### config.mk
export PLATFORM = ihp-sg13g2
export DESIGN_NAME = vtime_gen
export DESIGN_NICKNAME = d
export VERILOG_FILES = /design/src/rtl/vtime_pkg.sv /design/src/rtl/vtime_prescaler.sv /design/src/rtl/vtime_gen.sv
export SDC_FILE = /design/constraint.sdc
export NUM_CORES = 1
export LEC_CHECK = 0
export BUFFER_PORTS_ARGS = -buffer_cell sg13g2_buf_4
export CAP_MARGIN = 40
export CORE_AREA = 20 20 90 161
export CTS_BUF_LIST = sg13g2_buf_4
export CTS_CLUSTER_SIZE = 7
export DETAILED_ROUTE_END_ITERATION = 7
export DIE_AREA = 0 0 110 181
export GPL_TIMING_DRIVEN = 1
export PLACE_DENSITY = 0.79
export RECOVER_POWER = 50
export SLEW_MARGIN = 10
export SYNTH_ARGS = -nofsm -noshare
export SYNTH_HDL_FRONTEND = slang
export SYNTH_HIERARCHICAL = 1
export SYNTH_SLANG_ARGS = --single-unit
### constraint.sdc
create_clock -name clk -period 2 [get_ports clk]
set_input_delay 0.4 -clock clk [delete_from_list [all_inputs] [get_ports clk]]
set_output_delay 0.4 -clock clk [all_outputs]
set_load 0.03 [all_outputs]
### src/rtl/vtime_pkg.sv
// Shared constants and state encoding for the vtime_gen periodic strobe generator.
package vtime_pkg;

    localparam int unsigned VT_W        = 16;
    localparam int unsigned VT_PRESCALE = 64;
    localparam int unsigned PS_W        = $clog2(VT_PRESCALE);

    typedef enum logic {
        IDLE = 1'b0,
        RUN  = 1'b1
    } state_e;

endpackage : vtime_pkg

### src/rtl/vtime_prescaler.sv
// Free-running divide-by-PRESCALE counter; tick is high on the cycle the count wraps.
module vtime_prescaler
    import vtime_pkg::*;
#(
    parameter int unsigned PRESCALE = VT_PRESCALE
) (
    input  logic clk,
    input  logic rst_n,
    input  logic clr,
    output logic tick
);

    localparam int unsigned   CW   = $clog2(PRESCALE);
    localparam logic [CW-1:0] LAST = CW'(PRESCALE - 1);

    logic [CW-1:0] cnt_q, cnt_d;

    always_comb begin
        cnt_d = cnt_q;
        if (clr || (cnt_q == LAST)) begin
            cnt_d = '0;
        end else begin
            cnt_d = cnt_q + CW'(1);
        end
    end

    always_ff @(posedge clk or negedge rst_n) begin
        if (!rst_n) begin
            cnt_q <= '0;
        end else begin
            cnt_q <= cnt_d;
        end
    end

    assign tick = (cnt_q == LAST);

endmodule : vtime_prescaler

### src/rtl/vtime_gen.sv
// Periodic strobe generator: one-clk pulse on x every cur_period*PRESCALE clocks.
// Define VTIME_GEN_BURST_EN to add burst_len/done and stop after a fixed pulse count.
module vtime_gen
    import vtime_pkg::*;
#(
    parameter int unsigned W        = VT_W,
    parameter int unsigned PRESCALE = VT_PRESCALE
) (
    input  logic         clk,
    input  logic         rst_n,
    input  logic         en,
    input  logic         ld,
    input  logic [W-1:0] period,
`ifdef VTIME_GEN_BURST_EN
    input  logic [7:0]   burst_len,
    output logic         done,
`endif
    output logic         x,
    output logic         busy,
    output logic [W-1:0] cur_period
);

    state_e       state_q, state_d;
    logic [W-1:0] shadow_q, shadow_d;
    logic [W-1:0] unit_q, unit_d;
    logic [W-1:0] cur_q, cur_d;
    logic         x_q, x_d;
    logic         busy_q, busy_d;

    logic tick;
    logic ps_clr;
    logic term;
    logic start_ok;
    logic burst_last;
    logic arm_ok;

    // Counters are held clear outside RUN and flushed the moment en drops.
    assign ps_clr = (state_q != RUN) || !en;

    vtime_prescaler #(
        .PRESCALE(PRESCALE)
    ) u_prescaler (
        .clk  (clk),
        .rst_n(rst_n),
        .clr  (ps_clr),
        .tick (tick)
    );

    assign term     = (state_q == RUN) && tick && (unit_q == cur_q - W'(1));
    assign start_ok = ld ? (period != '0) : ((shadow_q != '0) && arm_ok);

    always_comb begin
        state_d  = state_q;
        shadow_d = ld ? period : shadow_q;
        unit_d   = unit_q;
        cur_d    = cur_q;
        x_d      = 1'b0;

        case (state_q)
            IDLE: begin
                if (en && start_ok) begin
                    state_d = RUN;
                    cur_d   = ld ? period : shadow_q;
                end
            end
            RUN: begin
                // Period boundary: the shadow value from before this edge takes over.
                if (term) begin
                    x_d   = 1'b1;
                    cur_d = shadow_q;
                    if ((shadow_q == '0) || burst_last) begin
                        state_d = IDLE;
                    end
                end
            end
            default: state_d = IDLE;
        endcase

        if (ps_clr) begin
            unit_d = '0;
        end else if (tick) begin
            unit_d = term ? '0 : unit_q + W'(1);
        end

        if (!en) begin
            state_d = IDLE;
        end

        busy_d = (state_d == RUN);
    end

    always_ff @(posedge clk or negedge rst_n) begin
        if (!rst_n) begin
            state_q  <= IDLE;
            shadow_q <= '0;
            unit_q   <= '0;
            cur_q    <= '0;
            x_q      <= 1'b0;
            busy_q   <= 1'b0;
        end else begin
            state_q  <= state_d;
            shadow_q <= shadow_d;
            unit_q   <= unit_d;
            cur_q    <= cur_d;
            x_q      <= x_d;
            busy_q   <= busy_d;
        end
    end

    assign x          = x_q;
    assign busy       = busy_q;
    assign cur_period = cur_q;

`ifdef VTIME_GEN_BURST_EN
    logic [7:0] blen_q, blen_d;
    logic [7:0] bcnt_q, bcnt_d;
    logic       armed_q, armed_d;
    logic       done_q, done_d;

    assign burst_last = (blen_q != 8'd0) && (bcnt_q == blen_q - 8'd1);
    assign arm_ok     = armed_q;

    // Pulse counter for bursts; a completed burst disarms until the next ld.
    always_comb begin
        blen_d  = blen_q;
        bcnt_d  = bcnt_q;
        armed_d = armed_q;
        done_d  = 1'b0;

        if (state_q != RUN) begin
            bcnt_d = '0;
        end else if (term && (blen_q != 8'd0)) begin
            if (burst_last) begin
                done_d  = 1'b1;
                armed_d = 1'b0;
            end else begin
                bcnt_d = bcnt_q + 8'd1;
            end
        end

        if (ld) begin
            blen_d  = burst_len;
            armed_d = 1'b1;
        end
    end

    always_ff @(posedge clk or negedge rst_n) begin
        if (!rst_n) begin
            blen_q  <= '0;
            bcnt_q  <= '0;
            armed_q <= 1'b0;
            done_q  <= 1'b0;
        end else begin
            blen_q  <= blen_d;
            bcnt_q  <= bcnt_d;
            armed_q <= armed_d;
            done_q  <= done_d;
        end
    end

    assign done = done_q;
`else
    assign burst_last = 1'b0;
    assign arm_ok     = 1'b1;
`endif

endmodule : vtime_gen

Word level (Yosys, flattened, before mapping)
Index checks and enable logic that the tools add are counted.

storage, ports and cells
  register bits = 56
  bits of input ports = 20
  output and inout bits = 18
  logic and storage cells = 41

operators by class
  add/subtract/negate cells = 3
  equal/unequal tests = 4
  muxes and demuxes = 16
  bitwise gates (word level) = 1
  reductions and logical operators = 11

operators by type and width
  cell                                                                  count
  16-bit 2-to-1 mux                                                     6
  16-bit case mux with 2 select lines                                   1
  16-bit nonzero test                                                   2
  16-bit by 1-bit adder with 16-bit output, second input constant       1
  16-bit equality test                                                  1
  16-bit logical NOT                                                    1
  16-bit by 1-bit subtractor with 16-bit output, second input constant  1
  1-bit 2-to-1 mux                                                      7
  6-bit by 1-bit adder with 6-bit output, second input constant         1
  6-bit equality test, second input constant                            1
  6-bit 2-to-1 mux                                                      1
  2-bit by 1-bit != test with 1-bit output, second input constant       2
  1-bit logical AND                                                     3
  1-bit logical OR                                                      2
  1-bit case mux with 2 select lines                                    1
  2-bit AND reduction                                                   1
  2-bit nonzero test                                                    1
  1-bit logical NOT                                                     1
  1-bit inverter                                                        1

Depth between registers and ports, before layout
  depth in word-level cells = 6
  mapped depth = 10
  depth with buffers taken out = 10

Cells and area by module
The synthesis kept the hierarchy.

modules (own cells, without submodules)
  module           instances  cells an instance  area each (um^2)  seq. area each (um^2)
  vtime_gen        1          255                5060.3            2449.4
  vtime_prescaler  1          24                 475.4             293.9

Worst setup path before layout
Ideal clock, no wire load.

  path type = register to register
  start point = register u_prescaler.cnt_q[0]
  end point = register unit_q[10]
  library setup time = 0.134 ns
  data arrival time = 1.534 ns
  path slack = 0.332 ns
  cell stages (with the launch flop) = 11
  path buffers = 0
  clock period less this slack = 1.668 ns
  path through = dfrbpq_1 -> nand4_1 -> nor2_2 -> and2_1 -> nand3b_1 -> and4_1 -> and3_1 -> and4_1 -> nand3_1 -> xor2_1 -> nor3_1

on the way
  cells in the longest elaborated chain, start to end = 6
  elaborated cells between the ends (all ways) = 7
  classes of those cells = eq/ne: 1; mux: 3; reduce/logical: 3

ends and longest elaborated chain
  item                             line                   source
  start: declaration               vtime_prescaler.sv:16  logic [CW-1:0] cnt_q, cnt_d;
  start signal: assignment         vtime_prescaler.sv:31  cnt_q <= cnt_d;
  6-bit equality test (*)          vtime_prescaler.sv:35  assign tick = (cnt_q == LAST);
  named net tick                   vtime_gen.sv:30        logic tick;
  1-bit logical AND (2 in series)  vtime_gen.sv:49        assign term = (state_q == RUN) && tick && (unit_q == cur_q - W'(1));
  16-bit 2-to-1 mux                vtime_gen.sv:82        unit_d = term ? '0 : unit_q + W'(1);
  16-bit 2-to-1 mux                vtime_gen.sv:81        end else if (tick) begin
  16-bit 2-to-1 mux                vtime_gen.sv:79        if (ps_clr) begin
  end signal: assignment           vtime_gen.sv:103       unit_q <= unit_d;
  end: declaration                 vtime_gen.sv:25        logic [W-1:0] unit_q, unit_d;

Mark *: on every way through the listed nets, which the timed path passes. The rest lies on a longest branch. The select of a mux whose other input is x is not followed.
A chain may end at the register's enable or synchronous reset.

Worst setup path in the final report
  start point = register u_prescaler.cnt_q[1]
  end point = register unit_q[10]

Same word-level chain as after synthesis.

==> flow_summary.toml <==
[sta]
worst_pin_slew_ns = 0.269
tns_ns = 0
max_slew_margin_pct = 89.3
setup_viol = 0
skew_ns = 0.00503
whs_ns = 0.331
maxClockFrequency_ghz = 0.547
post-route-min-period_ns = 1.83
rsz0062_at_grt = "no"
drv_fanout = 0
finalHoldViolCount = 0
slew_violations = 0
finalCritPeriodShare_pct = 91.5

[run]
drv_cap = 0

[synthesis]
avgSynthCellArea_sq_um = 19.8
syn_area_sq_um = 5540
ys_seq_elements = 56
ys_seq_area_share_pct = 49.6
ys_types = 30
synthesis.nets = 299
ys.flop_type = "dfrbpq_1"
syn-instance-count = 279
yosysWarnings = 4

[floorplan]
chipWidth_um = 110
die_area_sq_um = 19900
core-area_sq_um = 9470
boundaryPins = 38
die_height_um = 181
initial_utilization_pct = 58.4
taps = 0
fp-row-count = 36

[routing]
metal3_wirelength_um = 3230
wl_per_cell_um = 27.0
first_pass_iters = 4
routedLengthmetal2_um = 5660
vias_per_cell = 6.69
drt_wl_total_um = 9220
drt_iter0_drc = 119
antenna_left = 0
drc = 0
vias = 2289
dr_wl_metal4_um = 327

[hold_path]
hold_class = "in -> reg"

[layout]
design_area_sq_um = 6270
fin_cells = 342
antenna_cells = 0
syn_to_final_growth_pct = 13.2
final_cell_mix = "56 x mux2_1, 56 x dfrbpq_1, 44 x buf_4"
final_layout_size_suffix_gt1_share_pct = 14.3
nets = 364

[worst_setup_path]
critPathArrivalTime_ns = 1.94
cp.required_ns = 2.11
critical_path_class = "reg -> reg"
startpoint_type = "flop"
crit_fanout = 6
endpoint_kind = "flop"

[global_routing]
overflow = 0
antenna_found_initial = 0
grt_first_pass_wirelength_um = 14800
grt_pass1_vias = 2241
grt.total_usage_pct = 6.74
grt_max_degree = 9

[place]
port_buffers = 37
dp_hpwl_um = 7530
gp_congestion = 0.513
placedInstanceArea_sq_um = 6140
placed_cells_incl_taps = 331

[clocking]
cts_tree = "done"
clk_pin_slew_ns = 0.05
cts-root-buf = "buf_4"
cts_hold_buf = 0
clockBufferDepth = 2
htreeDepth = 3
cts_buffers = 9
clk_latency_ns = 0.24
clock_sinks = 56

[power_and_ir_drop]
power_density_nw_per_um2 = 406
peakVddDrop_v = 0.00383
p_leak_nw = 231

[status]
outcome = "finished clean"
==> critical path: stages, from the launching register on <==
cell	delay (ns)
dfrbpq_1	0.22
nand4_1	0.19
nor2_2	0.09
and2_1	0.17
nand3b_1	0.10
and4_1	0.20
and3_1	0.19
and4_1	0.23
nand3_1	0.12
xor2_1	0.12
nor3_1	0.08
==> cells by family after synthesis <==
| group | Yosys count | share of synthesized area (%) |
|---|---|---|
| simple gates | 114 | 19.9 |
| xor+xnor | 31 | 8.13 |
| mux | 56 | 18.4 |
| compound gates | 9 | 1.64 |
| flops | 56 | 49.6 |
| buf+inv | 13 | 2.39 |
==> area by class of cell <==
type | count | area, sq um
Clock buffer | 9 | 131
Fill cell | 479 | 3200
Inverter | 5 | 27.2
Multi-Input combinational cell | 210 | 2660
Sequential cell | 56 | 2740
Timing Repair Buffer | 62 | 706
==> layer usage <==
metal | up-vias | share of wire [%] | track usage (%)
Metal2 | 1042 | 61 | 20.1
Metal1 | 1183 | - | -
Metal4 | 0 | 3.5 | 0.0717
Metal3 | 64 | 35 | 8.36
Metal5 | - | 0 | 0
==> flip-flops by register name, indices dropped and copies added (netlist names) <==
signal,cells
u_prescaler/cnt_q,6
unit_q,16
busy,1
x,1
shadow_q,16
cur_period,16
==> metrics by stage <==
step                power (W)  setup WS (ns)  util (%)
floorplan             0.00199          0.332         -
global placement      0.00216          0.132      64.8
detailed placement    0.00218         0.0997      64.8
CTS                   0.00256         0.0768      66.2
global route          0.00264         0.0192      66.2
finish                0.00255          0.170      66.2
==> report_power, final <==
| part | switching (W) | internal, W |
|---|---|---|
| clock | 0.000224 | 0.000166 |
| sequential | 0.0000823 | 0.00162 |
| combinational | 0.000214 | 0.000236 |
==> synth_stat cells (all sizes together) (5+ instances only) <==
library cell	count	share of area, %
nor4	12	2.6
nand2	11	1.4
mux2	56	18
nand3	11	1.8
xor2	16	4.2
inv	5	0.49
xnor2	15	3.9
nor2b	11	1.8
nand4	13	2.6
nor2	17	2.4
dfrbpq	56	50
nor3	20	3.4
buf	8	1.9
==> path summary, 6_finish.rpt <==
kind	end	startpoint	slack [ns]	depth (start not counted)
max reg2reg	unit_q[10]$_DFFE_PN0P_	u_prescaler/cnt_q[1]$_DFF_PN0_	0.17	10
min reg2reg	u_prescaler/cnt_q[3]$_DFF_PN0_	u_prescaler/cnt_q[3]$_DFF_PN0_	0.34	2
min	busy$_DFF_PN0_	en	0.33	3
min in group asynchronous	shadow_q[10]$_DFF_PN0_	rst_n	0.46	1
max	unit_q[10]$_DFFE_PN0P_	u_prescaler/cnt_q[1]$_DFF_PN0_	0.17	10
max in group asynchronous	cur_period[3]$_DFFE_PN0P_	rst_n	0.99	3
==> timing repair <==
action                     in CTS  in global routing
setup endpoints to repair       0                 16
setup buffers                   0                  2
hold endpoints to repair        0                  0
gates resized for setup         0                  0
(Power assumes the default switching activity.)
